<file path="src/rtl/io_ctrl_pkg.sv">
// Shared defaults and the debug status encoding for the processor I/O port controller.
package io_ctrl_pkg;

    localparam int unsigned WORD_W_DEF    = 16;
    localparam int unsigned OUT_DEPTH_DEF = 4;
    localparam int unsigned CNT_W_DEF     = 16;

    typedef enum logic [1:0] {
        RUN       = 2'd0,
        WAIT_IN   = 2'd1,
        WAIT_OUT  = 2'd2,
        WAIT_BOTH = 2'd3
    } io_state_e;

endpackage

</file>
<file path="src/rtl/io_out_fifo.sv">
// Synchronous output FIFO with occupancy count; DEPTH must be a power of two (>= 2).
module io_out_fifo
    import io_ctrl_pkg::*;
#(
    parameter int unsigned WIDTH = WORD_W_DEF,
    parameter int unsigned DEPTH = OUT_DEPTH_DEF,
    localparam int unsigned PW = $clog2(DEPTH),
    localparam int unsigned CW = $clog2(DEPTH + 1)
) (
    input  logic             clk_i,
    input  logic             rst_ni,
    input  logic             push_i,
    input  logic [WIDTH-1:0] data_i,
    input  logic             pop_i,
    output logic [WIDTH-1:0] data_o,
    output logic             full_o,
    output logic             empty_o,
    output logic [CW-1:0]    count_o
);

    localparam logic [CW-1:0] FULL_CNT = CW'(DEPTH);

    logic [WIDTH-1:0] mem_q [DEPTH];
    logic [PW-1:0]    head_q, head_d;
    logic [PW-1:0]    tail_q, tail_d;
    logic [CW-1:0]    count_q, count_d;
    logic             do_push, do_pop;

    assign full_o  = (count_q == FULL_CNT);
    assign empty_o = (count_q == '0);
    assign count_o = count_q;
    assign data_o  = mem_q[head_q];

    // Full is judged on the registered count, so a same-cycle pop never frees a slot for a push.
    assign do_push = push_i & ~full_o;
    assign do_pop  = pop_i & ~empty_o;

    always_comb begin
        head_d  = head_q;
        tail_d  = tail_q;
        count_d = count_q;
        if (do_push) begin
            tail_d = tail_q + PW'(1);
        end
        if (do_pop) begin
            head_d = head_q + PW'(1);
        end
        case ({do_push, do_pop})
            2'b10:   count_d = count_q + CW'(1);
            2'b01:   count_d = count_q - CW'(1);
            default: count_d = count_q;
        endcase
    end

    always_ff @(posedge clk_i or negedge rst_ni) begin
        if (!rst_ni) begin
            for (int unsigned i = 0; i < DEPTH; i++) begin
                mem_q[i] <= '0;
            end
            head_q  <= '0;
            tail_q  <= '0;
            count_q <= '0;
        end else begin
            if (do_push) begin
                mem_q[tail_q] <= data_i;
            end
            head_q  <= head_d;
            tail_q  <= tail_d;
            count_q <= count_d;
        end
    end

endmodule

</file>
<file path="src/rtl/io_port_ctrl.sv">
// Input holding register, output FIFO, core stall generation, stall counter and debug status
// for the 16-bit processor's read_in / write_out ports.
module io_port_ctrl
    import io_ctrl_pkg::*;
#(
    parameter int unsigned WORD_W    = WORD_W_DEF,
    parameter int unsigned OUT_DEPTH = OUT_DEPTH_DEF,
    parameter int unsigned CNT_W     = CNT_W_DEF
) (
    input  logic              clock,
    input  logic              rst,
    input  logic              core_in_req,
    output logic [WORD_W-1:0] core_in_data,
    input  logic              core_out_req,
    input  logic [WORD_W-1:0] core_out_data,
    output logic              core_stall,
    input  logic [WORD_W-1:0] ext_in_data,
    input  logic              ext_in_valid,
    output logic              ext_in_ready,
    output logic [WORD_W-1:0] ext_out_data,
    output logic              ext_out_valid,
    input  logic              ext_out_ready,
    output logic [CNT_W-1:0]  stall_count
);

    localparam int unsigned CW = $clog2(OUT_DEPTH + 1);

    logic              in_full_q, in_full_d;
    logic [WORD_W-1:0] in_buf_q, in_buf_d;
    logic [CNT_W-1:0]  stall_cnt_q, stall_cnt_d;
    io_state_e         io_state_q;

    logic              stall_in, stall_out;
    logic              out_push, out_pop;
    logic              fifo_full, fifo_empty;
    logic [CW-1:0]     out_count;

    assign ext_in_ready  = rst & ~in_full_q;
    assign core_in_data  = in_buf_q;
    assign stall_count   = stall_cnt_q;
    assign ext_out_valid = (out_count != '0);

    assign stall_in   = core_in_req & ~in_full_q;
    assign stall_out  = core_out_req & fifo_full;
    assign core_stall = stall_in | stall_out;

    // Any stall blocks both the input consume and the output push together.
    assign out_push = core_out_req & ~core_stall;
    assign out_pop  = ext_out_valid & ext_out_ready;

    io_out_fifo #(
        .WIDTH (WORD_W),
        .DEPTH (OUT_DEPTH)
    ) u_fifo (
        .clk_i   (clock),
        .rst_ni  (rst),
        .push_i  (out_push),
        .data_i  (core_out_data),
        .pop_i   (out_pop),
        .data_o  (ext_out_data),
        .full_o  (fifo_full),
        .empty_o (fifo_empty),
        .count_o (out_count)
    );

    always_comb begin
        in_full_d   = in_full_q;
        in_buf_d    = in_buf_q;
        stall_cnt_d = stall_cnt_q;
        if (core_in_req && !core_stall) begin
            in_full_d = 1'b0;
        end else if (ext_in_valid && ext_in_ready) begin
            in_full_d = 1'b1;
            in_buf_d  = ext_in_data;
        end
        if (core_stall && (stall_cnt_q != '1)) begin
            stall_cnt_d = stall_cnt_q + CNT_W'(1);
        end
    end

    always_ff @(posedge clock or negedge rst) begin
        if (!rst) begin
            in_full_q   <= 1'b0;
            in_buf_q    <= '0;
            stall_cnt_q <= '0;
        end else begin
            in_full_q   <= in_full_d;
            in_buf_q    <= in_buf_d;
            stall_cnt_q <= stall_cnt_d;
        end
    end

    always_ff @(posedge clock or negedge rst) begin
        if (!rst) begin
            io_state_q <= RUN;
        end else begin
            case ({stall_in, stall_out})
                2'b00:   io_state_q <= RUN;
                2'b10:   io_state_q <= WAIT_IN;
                2'b01:   io_state_q <= WAIT_OUT;
                default: io_state_q <= WAIT_BOTH;
            endcase
        end
    end

    a_fifo_count_sane: assert property (@(posedge clock) disable iff (!rst)
        (out_count <= CW'(OUT_DEPTH)) && (fifo_empty == (out_count == '0)));

endmodule
</file>
<file path="config.mk">
export PLATFORM = ihp-sg13g2
export DESIGN_NAME = io_port_ctrl
export DESIGN_NICKNAME = d
export VERILOG_FILES = /design/src/rtl/io_ctrl_pkg.sv /design/src/rtl/io_out_fifo.sv /design/src/rtl/io_port_ctrl.sv
export SDC_FILE = /design/constraint.sdc
export NUM_CORES = 1
export LEC_CHECK = 0
export BUFFER_PORTS_ARGS = -buffer_cell sg13g2_buf_2
export CORE_MARGIN = 25
export CORE_UTILIZATION = 40
export DETAILED_ROUTE_END_ITERATION = 12
export SETUP_SLACK_MARGIN = 0.5
export SYNTH_ARGS = -nofsm -noshare
export SYNTH_HDL_FRONTEND = slang
export SYNTH_SLANG_ARGS = --single-unit
</file>
<file path="constraint.sdc">
create_clock -name clock -period 1.24 [get_ports clock]
set_input_delay 0.248 -clock clock [delete_from_list [all_inputs] [get_ports clock]]
set_output_delay 0.248 -clock clock [all_outputs]
set_load 0.02 [all_outputs]
</file>
Word level (Yosys, flattened, before mapping)
Cells that the tools add are included.
- $add $sub $neg: 5
- multiply operators: 0
- divide/modulo/power cells: 0
- $lt $le $gt $ge: 3
- eq/ne operators: 4
- shift operators: 0
- multiplexer cells: 9
- bitwise logic cells: 15
- reductions and logical operators: 10
- operator list (cell ; count):
    $bwmux 64 ; 1
    $mux 16 ; 3
    $bmux 16 s2 ; 1
    $demux 16 s2 ; 1
    $add 16x1->16 const B ; 1
    $ne 16x16->1 const B ; 1
    $and 1x1->1 ; 7
    $ge 3x3->1 const B ; 2
    $not 2->3 ; 2
    $pmux 3 s2 ; 1
    $not 1->1 ; 5
    $add 2x1->2 const B ; 2
    $logic_and 1x1->1 ; 4
    $reduce_bool 2->1 ; 2
    $add 3x1->3 const B ; 1
    $eq 3x3->1 const B ; 1
    $logic_not 3->1 ; 1
    $lt 3x1->1 const B ; 1
    $reduce_bool 3->1 ; 1
    $sub 3x1->3 const B ; 1
    $eq 2x1->1 const B ; 1
    $eq 2x2->1 const B ; 1
    $mux 1 ; 2
    $reduce_and 2->1 ; 1
    other kinds (2) ; 2
- bits in registers: 104
- latch bits: 0
- RAM bits: 0
- memory bits (read-only): 0
- input port bits: 38
- output and inout port bits: 51
- memories kept: 0

Logic depth before layout (Yosys ltp)
Gate-level depths: netlist (run 1).
- word-level depth: 8
- mapped depth: 8
- mapped depth without buffers: 5

By module
Synthesis (run 1) repeated with hierarchy kept, for this count alone.
- cell total of the unflattened synthesis: 323
- area total of the unflattened synthesis: 8502.2 um^2
- by module, submodules not included (module ; instances ; cells an instance ; area an instance (um^2) ; sequential area each (um^2)):
    io_out_fifo ; 1 ; 202 ; 5858.7 ; 3478.2
    io_port_ctrl ; 1 ; 121 ; 2643.5 ; 1616.6

Worst setup path after synthesis (run 1)
OpenSTA, ideal clock, no wires.
- kind: register to register
- start: register stall_cnt_q[0], in the netlist stall_count[0]
- end: register stall_cnt_q[14], in the netlist stall_count[14]
- library setup time: 0.122 ns
- arrival time: 1.163 ns
- required time: 1.118 ns
- path slack: -0.045 ns
- cell stages (with the launch flop): 6
- period minus slack after synthesis: 1.285 ns
- path through: dfrbpq_1 and2_1 nand4_1 nor4_2 nor2b_2 mux2_1
- word-level cells in the longest chain between the ends: 2
- elaborated cells on any way between the ends: 3
- those cells by class: add/sub (1); eq/ne (1); reduce/logical (1)
- ends and longest elaborated chain (what ; RTL line ; source):
    start, declared ; io_port_ctrl.sv:30 ; logic [CNT_W-1:0] stall_cnt_q, stall_cnt_d;
    start signal, assigned ; io_port_ctrl.sv:89 ; stall_cnt_q <= stall_cnt_d;
    branches (longest 2 deep; another with $add 16x1->16) ; n/a ;
Parallel ways; which one is timed is not known.
A chain may end at the register's enable or synchronous reset.

Worst setup path in the final report (run 1)
- start: register u_fifo.head_q[0]
- end: output port ext_out_data[9]
- word-level cells in the longest chain between the ends: 4
- ends and longest elaborated chain (what ; RTL line ; source):
    start, declared ; io_out_fifo.sv:24 ; logic [PW-1:0] head_q, head_d;
    start signal, assigned ; io_out_fifo.sv:60 ; head_q <= '0;
    start signal, assigned ; io_out_fifo.sv:67 ; head_q <= head_d;
    $not 2->3 (not written as such) ; io_out_fifo.sv:32 ; assign data_o = mem_q[head_q];
    $bmux 16 s2 ; io_out_fifo.sv:32 ;
    $mux 16 (not written as such) (2 in series) ; io_out_fifo.sv:32 ;
    end, declared ; io_port_ctrl.sv:20 ; output logic [WORD_W-1:0] ext_out_data,
No other way between the ends. The select of a mux whose other input is x is not followed.

==> results of run 1 <==
[area by class of cell]
cell class	count	area (um2)	share of cell area
clock inverter	8	43.5	0.00356
sequential	104	5160	0.422
inverter	5	34.5	0.00282
timing repair buffer	199	3180	0.260
clock buffer	23	793	0.0648
multi-input combinational	179	3020	0.247
[state kept, by name, indices dropped and copies added (netlist names)]
name / flops
u_fifo.mem_q: 64
in_full_q: 1
stall_count: 16
u_fifo.tail_q: 2
core_in_data: 16
u_fifo.count_o: 3
u_fifo.head_q: 2
[routing by layer]
layer	vias to the layer above	global-route usage	part of all wire
Metal4	0	0	0.0054
Metal1	1615	-	-
Metal3	36	0.0947	0.42
Metal5	-	0	0
Metal2	1464	0.152	0.57
[critical path, stage by stage, from the launching register on]
cell,delay [ns]
dfrbpq_2,0.22
buf_8,0.11
mux4_1,0.25
buf_2,0.11
[repair_timing]
| item | CTS | global route |
|---|---|---|
| pin swaps | 20 | 15 |
| gates resized for setup | 125 | 43 |
| endpoints found under the setup margin | 161 | 176 |
| hold endpoints to repair | 0 | 0 |
| cloned | 0 | 0 |
| hold buffers | 0 | 0 |
| setup buffers | 33 | 25 |
[kinds of logic (layout without fill, tap and decap cells)]
family / Yosys count / after routing / share of synthesized area
and+or+nand+nor: 52 / 52 / 0.0604
buffers and inverters: 19 / 235 / 0.0212
muxes: 99 / 99 / 0.257
DFF: 104 / 104 / 0.619
xor gates and xnor gates: 14 / 14 / 0.0247
AOI/OAI and AO/OA: 14 / 14 / 0.0170
[power by group through the flow]
| stage | Sequential, uW | Combinational [uW] | Clock [uW] |
|---|---|---|---|
| 4_1_cts | 7130 | 4680 | 3040 |
| 3_3_place_gp | 7050 | 3560 | 0 |
| 3_5_place_dp | 7070 | 3620 | 0 |
| 6_report | 7110 | 4950 | 2980 |
| 2_1_floorplan | 7030 | 2530 | 0 |
| 5_1_grt | 7240 | 5250 | 3160 |
[layout by cell type (no fill, tap or decap), types with 11 or more instances in the layout]
cell type | netlist | final
buf_8 | 0 | 57
mux4_1 | 16 | 16
buf_16 | 0 | 33
inv_1 | 5 | 11
mux2_1 | 82 | 82
buf_2 | 5 | 69
buf_1 | 4 | 57
dfrbpq_1 | 104 | 68
dfrbpq_2 | 0 | 36
[final timing paths]
check | startpoint | to | slack, ns
worst max-delay path | u_fifo.head_q[0] | ext_out_data[9] | 0.003
worst max register to register | u_fifo.count_o[1] | u_fifo.mem_q[4] | 0.05
max in group asynchronous | rst | u_fifo.mem_q[31] | 0.54
worst min register to register | u_fifo.mem_q[5] | u_fifo.mem_q[5] | 0.32
min in group asynchronous | rst | u_fifo.mem_q[56] | 0.36
worst min-delay path | ext_in_data[3] | core_in_data[3] | 0.14
[metrics by stage]
step,hold slack [ns],util,area (um2)
final,0.144,0.613,12200
after global routing,0.108,0.613,12200
after CTS,0.126,0.583,11600
after detailed placement,0.283,0.473,9430
after global placement,0.284,0.473,9430
after floorplan,0.279,-,8520
==> metrics.md, run 1 <==
| Metric | Value |
|---|---|
| Outcome | complete, but fails checks |
| Failing checks | fanout limit |
| Layout area overhead | 48.7% |
| Fraction of layout cells with a size suffix above 1 | 0.431 |
| Top cell type's share of synthesized area | 0.619 |
| Metal3 wire len | a little over 7000 um |
| Worst Tran Pin Value | between 0.2 and 0.25 ns |
| Initial antenna violation count | 0 |
| Via/cell ratio | between 6 and 7 |
| Top FF cell, synth | dfrbpq_1 |
| CTS tree | done |
| Post-synthesis sequential area ratio | 0.619 |
| Final Worst Setup Slack | about 0.0029 ns |
| Fill cells | roughly 900 |
| NetSw | 3320 uW |
| Clock-pin slew on the worst setup and hold paths | approximately 0.030 ns |
| Total power | roughly 15,000 uW |
| Leakage | around 0.62 uW |
| Max VDD drop | around 11,000 uV |
| Taps Inserted | 0 |
| Metal4 wire length | slightly above 90 um |
| Int Power | between 10,000 and 15,000 uW |
| Wirelength, routed | between 15,000 and 20,000 um |
| GPL Wtd Cong | 0.529 |
| Max cap viols | 0 |
| CTS Root Cell | buf_8 |
| HPWL after DPL | around 12,000 um |
| Initial Util | 0.413 |
| Placed Cells | ~430 |
| RSZ-0062 raised after global routing | true |
| Die footprint | 37,400 um2 |
| Synth cell count leaders | dfrbpq_1, mux2_1, mux4_1 |
| Final #Nets | roughly 540 |
| Sw frac | 0.220 |
| Vias in the first global route | approximately 3,400 |
| Worst Hold Path Cells | 2 |
| Worst-case reg-to-reg path depth | 9 |
| # diodes | 0 |
| First-pass GRT wire length | ~25,000 um |
| Post-synthesis cell count | about 300 |
| DR WL/cell | around 32 um |
| Max FO, Critical Path | 5 |
| Final Hold Vio Count | 0 |
| Num rows | 37 |
| Largest net degree at the start of global routing | 17 |
| Total track usage | 0.0600 |
| Data arrival, critical path | 0.99 ns |
| Post-route ant nets | 0 |
| Worst setup EP type | output port |
| Crit path required time | between 0.9 and 1 ns |
| Setup crit start kind | register |
| Register share of total power | 0.473 |
| Starting DRT DRC Count | slightly below 200 |
| Synth warn | 1 |
| Synth area leader | dfrbpq_1 |
| Post-synth cell types | 30 |
| Slew HR | 0.909 |
| Top cells by area, synth | dfrbpq_1, mux2_1, mux4_1 |
| Num ports | 89 |
| Die Wd | 193 um |
| Min-delay worst type | primary input to register |
| CORE AREA | between 15,000 and 20,000 um2 |
| Pre-CTS WS | -0.0327 ns |
| Final Instance Count excl. Fillers | approximately 520 |
| Synthesized cell area | slightly above 8000 um2 |
| CTS Buf Count | 17 |
| Fin Clk Skew | ~0.0073 ns |
| CP Class | register to output port |
| Port Buf Inserts | a little under 90 |
| Pins over their fanout limit | 1 |
| Most frequent cell after synthesis | dfrbpq_1 |
| Clk sink count | 104 |
| Clock buffer depth | 2 |
| Wire length on Metal2 | ~9600 um |
| Worst-Skew Late Latency | 0.30 ns |
| Flops & latches, synth | between 100 and 150 |
| Clock power frac | 0.198 |
| Period minus WS final | ~1.2 ns |
| PD cells | ~1200 nW/um2 |
| DRC violations left | 0 |
| Tcrit/Tclk final | 0.998 |
| Total congestion overflow | 0 |
| Syn Nets | between 300 and 400 |
| Pre-antenna DRT Iters | 4 |
| H-tree levels | 4 |
| Logic pwr share | 0.329 |
| Die height | roughly 190 um |
| Slew Limit Fails | 0 |
| Setup Viol. Count Final | 0 |
| FMAX | just over 800 MHz |
| Avg Cell Area, Syn | 27.2 um2 |
| Setup tns final | 0 ns |
| Via Count | a little over 3,000 |
No activity file was read; power rests on OpenSTA's default activity.
==> inputs of run 2 (changes only) <==
- CORE_ASPECT_RATIO: not set -> 0.8
==> run 2 against run 1 <==
  * The run ends with fanout limit, setup timing unresolved
  * Register-to-register slack worse by 0.09 ns
  * Sequential share of layout area fell by 0.35 points
  * Setup slack got worse by 0.044 ns
  * Final area increased by 0.83%
  * Combinational power grew 5.9%
  * Via count is 3.5% higher
  * Cell count increased by 3.7%
  * Sequential power about the same
  * Die area up 0.24%
  * Total power rose by 2.1%
  * Routed wire length grew 6.7%
  * Critical path type is now register to register
  * Highest routed layer unchanged
==> metrics.md, run 2 (synthesis results as in run 1) <==
| Metric | Value |
|---|---|
| Min-delay worst type | primary input to register |
| CP bufs+invs | 3 (+1) |
| Via/cell ratio | 6.00 (-0.19%) |
| Num ports | 89 (unchanged) |
| Period minus WS final | 1.28 ns (+0.0436 ns) |
| Post-route ant nets | 0 (unchanged) |
| CTS tree | done |
| Vias in the first global route | 3,423 (+2.1%) |
| Final Core Density | 0.618 (+0.00510) |
| Taps Inserted | 0 (unchanged) |
| Clock-pin slew on the worst setup and hold paths | 0.03 ns (about the same) |
| CTS Buf Count | 17 (unchanged) |
| First-pass GRT wire length | 25,200 um (+2.0%) |
| Die Wd | 210 um (+8.8%) |
| Most frequent cells in the layout | mux2_1, buf_1, buf_2 |
| Setup crit start kind | register |
| Most common cell after layout, fill and taps aside | mux2_1 |
| CTS Root Cell | buf_8 |
| Tcrit/Tclk final | 1.03 (+0.0351) |
| PD cells | 1240 nW/um2 (+1.2%) |
| Die height | 178 um (-7.8%) |
| Num rows | 33 (-11%) |
| Largest net degree at the start of global routing | 17 (unchanged) |
| Fill cells | 901 (-0.22%) |
| GPL Wtd Cong | 0.520 (-1.7%) |
| # diodes | 0 (unchanged) |
| DR WL/cell | 33.3 um (+3.0%) |
| Setup tns final | -0.650 ns (-0.650 ns) |
| FMAX | 781 MHz (-3.4%) |
| Wirelength, routed | 17,900 um (+6.7%) |
| Fin Clk Skew | 0.00880 ns (+0.00149 ns) |
| Crit path largest cell delay | 0.26 ns (about the same) |
| H-tree levels | 4 (unchanged) |
| RSZ-0062 raised after global routing | true |
| Final #Nets | 563 (+3.5%) |
| Crit path max-delay cell type | a221oi_1 |
| Fraction of layout cells with a size suffix above 1 | 0.426 (-0.00406) |
| Via Count | 3,223 (+3.5%) |
| Data arrival, critical path | 1.46 ns (+0.47 ns) |
| Final Worst Setup Slack | -0.0407 ns (-0.0436 ns) |
| Pre-CTS WS | -0.0403 ns (-0.00754 ns) |
| Die footprint | 37,500 um2 (+0.24%) |
| Leakage | 0.619 uW (-0.95%) |
| CP Class | register to register |
| Max FO, Critical Path | 7 (+2) |
| Top Family by Delay on Critical Path | buffers and inverters |
| Biggest register | u_fifo.mem_q |
| CP cell instances | inv_2 > a221oi_1 > buf_2 > nand2_2 > or2_2 > buf_8 > mux2_1 |
| Setup Viol. Count Final | 44 (+44) |
| Pre-antenna DRT Iters | 4 (unchanged) |
| Pins over their fanout limit | 1 (unchanged) |
| Clk sink count | 104 (unchanged) |
| DRC violations left | 0 (unchanged) |
| Total track usage | 0.0606 (+0.000520) |
| Worst-Skew Late Latency | 0.30 ns (about the same) |
| Max FFs per register | 64 (unchanged) |
| Clock buffer depth | 2 (unchanged) |
| Placed Cells | 432 (+0.70%) |
| Slew Limit Fails | 0 (unchanged) |
| Starting DRT DRC Count | 232 (+20%) |
| Max VDD drop | 11,500 uV (+8.3%) |
| HPWL after DPL | 11,400 um (-2.9%) |
| Failing checks | fanout limit, setup timing |
| CORE AREA | 19,900 um2 (unchanged) |
| Port Buf Inserts | 88 (unchanged) |
| Final Instance Count excl. Fillers | 537 (+3.7%) |
| Crit path required time | 1.42 ns (+0.43 ns) |
| Slew HR | 0.897 (-0.0122) |
| Initial antenna violation count | 0 (unchanged) |
| Outcome | complete, but fails checks |
| Layout area overhead | 49.9% |
| Final Hold Vio Count | 0 (unchanged) |
| Worst setup EP type | register |
| Initial Util | 0.413 (unchanged) |
| Worst Tran Pin Value | 0.258 ns (+0.0306 ns) |
| Total congestion overflow | 0 (unchanged) |
| Max cap viols | 0 (unchanged) |
-- run 2: cell count changes in the layout (fill, tap and decap cells not counted), sizes merged --
cell / delta
buf: +19
-- run 2: metrics by stage --
stage / hold WS, ns / total power, uW / area, um2
after floorplan: 0.279 / 9550 / 8520
after global placement: 0.281 / 10600 / 9390
after detailed placement: 0.286 / 10600 / 9390
after CTS: 0.125 / 15000 / 11700
after global routing: 0.105 / 16000 / 12300
final: 0.143 / 15300 / 12300
-- run 2: layout make-up --
cell class / instances / area [um2] / share of cell area
Inverter: 5 / 34.5 / 0.00280
Sequential cell: 104 / 5160 / 0.418
Multi-Input combinational cell: 179 / 3060 / 0.248
Timing Repair Buffer: 218 / 3240 / 0.263
Clock buffer: 23 / 793 / 0.0643
Clock inverter: 8 / 43.5 / 0.00353
-- run 2: where the power goes --
part / total (uW) / switching (uW) / internal, uW
Sequential: 7110 / 592 / 6520
Combinational: 5240 / 1850 / 3400
Clock: 2990 / 986 / 2000
Total: 15300 / 3430 / 11900
-- run 2: layer usage --
metal   routed length (um)  vias to the layer above  share of wire  track usage
Metal3                7430                       64           0.42       0.0959
Metal1                   -                     1653              -            -
Metal4                 414                        0          0.023            0
Metal2               10000                     1506           0.56        0.153
Metal5                   0                        -              0            0
-- run 2: what timing repair did --
item,in CTS,in global routing
setup buffers,40,34
hold buffers,0,0
pin swaps,17,18
endpoints found under the setup margin,160,163
gates cloned,0,0
resized for setup,134,48
-- run 2: worst paths after layout --
path | end | startpoint | depth (start not counted) | slack [ns]
min in group asynchronous | in_full_q | rst | 1 | 0.17
max | u_fifo.mem_q[38] | in_full_q | 7 | -0.04
min reg2reg | u_fifo.mem_q[53] | u_fifo.mem_q[53] | 1 | 0.32
max in group asynchronous | u_fifo.mem_q[9] | rst | 4 | 0.53
max reg2reg | u_fifo.mem_q[38] | in_full_q | 7 | -0.04
min | core_in_data[15] | ext_in_data[15] | 2 | 0.14
==> inputs of run 3 (changes only) <==
- SETUP_SLACK_MARGIN: 0.5 -> not set
- clock period: 1.24 -> 1.25 ns (I/O delays scaled with it)
==> run 3 against run 2 <==
  * The flow finishes with violations (fanout limit)
  * Core utilization down 10 points
  * Count of clock-buffer cells in the layout down 6
  * Critical path depth down 4
  * Clock power down 3%
  * Routed wire length down 16%
  * Critical path type is now register to output port
  * Critical endpoint is now ext_out_data[3]
==> metrics.md, run 3 (synthesis results as in run 1) <==
| Metric | Value |
|---|---|
| Outcome | complete, but fails checks |
| Failing checks | fanout limit |
| RSZ-0062 raised after global routing | true |
| Pre-antenna DRT Iters | 4 (unchanged) |
| Worst-Skew Late Latency | 0.30 ns (about the same) |
| Post-route ant nets | 0 (unchanged) |
| Num ports | 89 (unchanged) |
| DRC violations left | 0 (unchanged) |
| Period minus WS final | about 1.2 ns |
| Num rows | 33 (unchanged) |
| Setup crit start kind | register |
| Die Wd | 210 um (unchanged) |
| Via/cell ratio | 6.25 (+4.1%) |
| CTS tree | done |
| Biggest register | u_fifo.mem_q |
| Pins over their fanout limit | 1 (unchanged) |
| Most frequent cells in the layout | dfrbpq_1, buf_2, mux2_1 |
| HPWL after DPL | 11,400 um (-0.41%) |
| # hold bufs at CTS | 0 (unchanged) |
| Tcrit/Tclk final | 0.999 |
| Fin Clk Skew | 0.00558 ns (-0.00323 ns) |
| Register area | 5100 um2 (-1.1%) |
| Final Worst Setup Slack | 0.000760 ns (+0.0415 ns) |
| Via Count | 2,849 (-12%) |
| CP Class | register to output port |
| Initial antenna violation count | 0 (unchanged) |
| Fraction of layout cells with a size suffix above 1 | 0.305 (-0.122) |
| Setup tns final | 0 ns (+0.650 ns) |
| Wire length on Metal2 | 7150 um (-29%) |
| Max FO, Critical Path | 8 (+1) |
| Placement Cell Area | 9310 um2 (-0.91%) |
| Max VDD drop | 41,900 uV (+260%) |
| Die footprint | 37,500 um2 (unchanged) |
| Clk sink count | 104 (unchanged) |
| Starting DRT DRC Count | 94 (-59%) |
| Data arrival, critical path | 1.00 ns (-0.46 ns) |
| DR WL/cell | 33.0 um (-1.0%) |
| Pre-CTS WS | -0.0104 ns (+0.0299 ns) |
| Wirelength, routed | 15,000 um (-16%) |
| Multi-input gate area | 2970 um2 (-3.0%) |
| Metal3 wire len | 7780 um (+4.7%) |
| Max cap viols | 0 (unchanged) |
| Worst Tran Pin Value | 0.246 ns (-0.0116 ns) |
| Final #Nets | 488 (-13%) |
| GPL Wtd Cong | 0.548 (+5.3%) |
| PD cells | 1310 nW/um2 (+5.4%) |
| Total power | 13,500 uW (-12%) |
| CTS Root Cell | buf_8 |
| Min-delay worst type | primary input to register |
| Initial Util | 0.413 (unchanged) |
| Crit path required time | 1.00 ns (-0.42 ns) |
| Metal4 wire length | 97 um (-77%) |
| Fill cells | 1,059 (+18%) |
| Largest net degree at the start of global routing | 17 (unchanged) |
| H-tree levels | 4 (unchanged) |
| Worst setup EP type | output port |
| Final instance area | 10,300 um2 (-17%) |
| Layout area overhead | 24.7% |
| First-pass GRT wire length | 23,000 um (-8.7%) |
| Final Core Density | 0.515 (-0.104) |
| Highest metal used | Metal4 |
| Final Hold Vio Count | 0 (unchanged) |
| Clock buffer depth | 2 (unchanged) |
| Max FFs per register | 64 (unchanged) |
| Clock-pin slew on the worst setup and hold paths | 0.03 ns (about the same) |
| # diodes | 0 (unchanged) |
| Vias in the first global route | 3,216 (-6.0%) |
| Setup Viol. Count Final | 0 (-100%) |
| Total track usage | 0.0549 (-0.00566) |
| CTS Buf Count | 17 (unchanged) |
| Slew Limit Fails | 0 (unchanged) |
| Most common cell after layout, fill and taps aside | dfrbpq_1 |
| CORE AREA | 19,900 um2 (unchanged) |
| Die height | 178 um (unchanged) |
| Slew HR | 0.902 (+0.00461) |
| Leakage | 0.689 uW (+11%) |
| FMAX | about 800 MHz |
| Total congestion overflow | 0 (unchanged) |
| Port Buf Inserts | 88 (unchanged) |
| Taps Inserted | 0 (unchanged) |
## run 3: changes by cell type in the layout (fill, tap and decap cells not counted), sizes merged
cell	before	now
buf	241	160
## run 3: through the flow
| step | hold WS (ns) | cells |
|---|---|---|
| after floorplan | 0.285 | 302 |
| after global placement | 0.284 | 424 |
| after detailed placement | 0.291 | 424 |
| after CTS | 0.126 | 452 |
| after global routing | 0.125 | 456 |
| final | 0.148 | 456 |
## run 3: critical path: stages, from the launching register on
cell      delay [ns]
dfrbpq_2        0.22
buf_8           0.12
mux4_1          0.25
buf_2           0.11
## run 3: layout make-up
cell class	count	share of cell area
Sequential cell	104	0.498
Multi-Input combinational cell	179	0.289
Timing Repair Buffer	143	0.133
Clock buffer	17	0.0730
Clock inverter	8	0.00424
Inverter	5	0.00283
## run 3: worst paths after layout
| path | start | endpoint | slack [ns] | cells past startpoint |
|---|---|---|---|---|
| hold / removal | ext_in_data[10] | core_in_data[10] | 0.15 | 2 |
| setup reg to reg | u_fifo.count_o[2] | u_fifo.mem_q[58] | 0.06 | 7 |
| setup / recovery | u_fifo.head_q[0] | ext_out_data[3] | 0.0008 | 3 |
| min in group asynchronous | rst | u_fifo.mem_q[24] | 0.29 | 2 |
| hold reg to reg | stall_count[9] | stall_count[9] | 0.29 | 1 |
| max in group asynchronous | rst | u_fifo.mem_q[6] | 0.50 | 4 |
## run 3: repair_timing
item                                   CTS  global route
endpoints found under the hold margin    0             0
gates resized for setup                 11             8
pin swaps                                2             4
setup buffers                            4             4
setup endpoints to repair               17            67
gates cloned                             0             0
## run 3: power by group
part / switching, uW / internal (uW) / total, uW
combinational: 1510 / 2100 / 3610
sequential: 549 / 6410 / 6960
clock: 954 / 1930 / 2890
total: 3010 / 10400 / 13500
## run 3: metal layers
metal,up-vias,GRT usage
Metal2,1329,0.119
Metal4,0,0
Metal3,22,0.102
Metal5,-,0
Metal1,1498,-
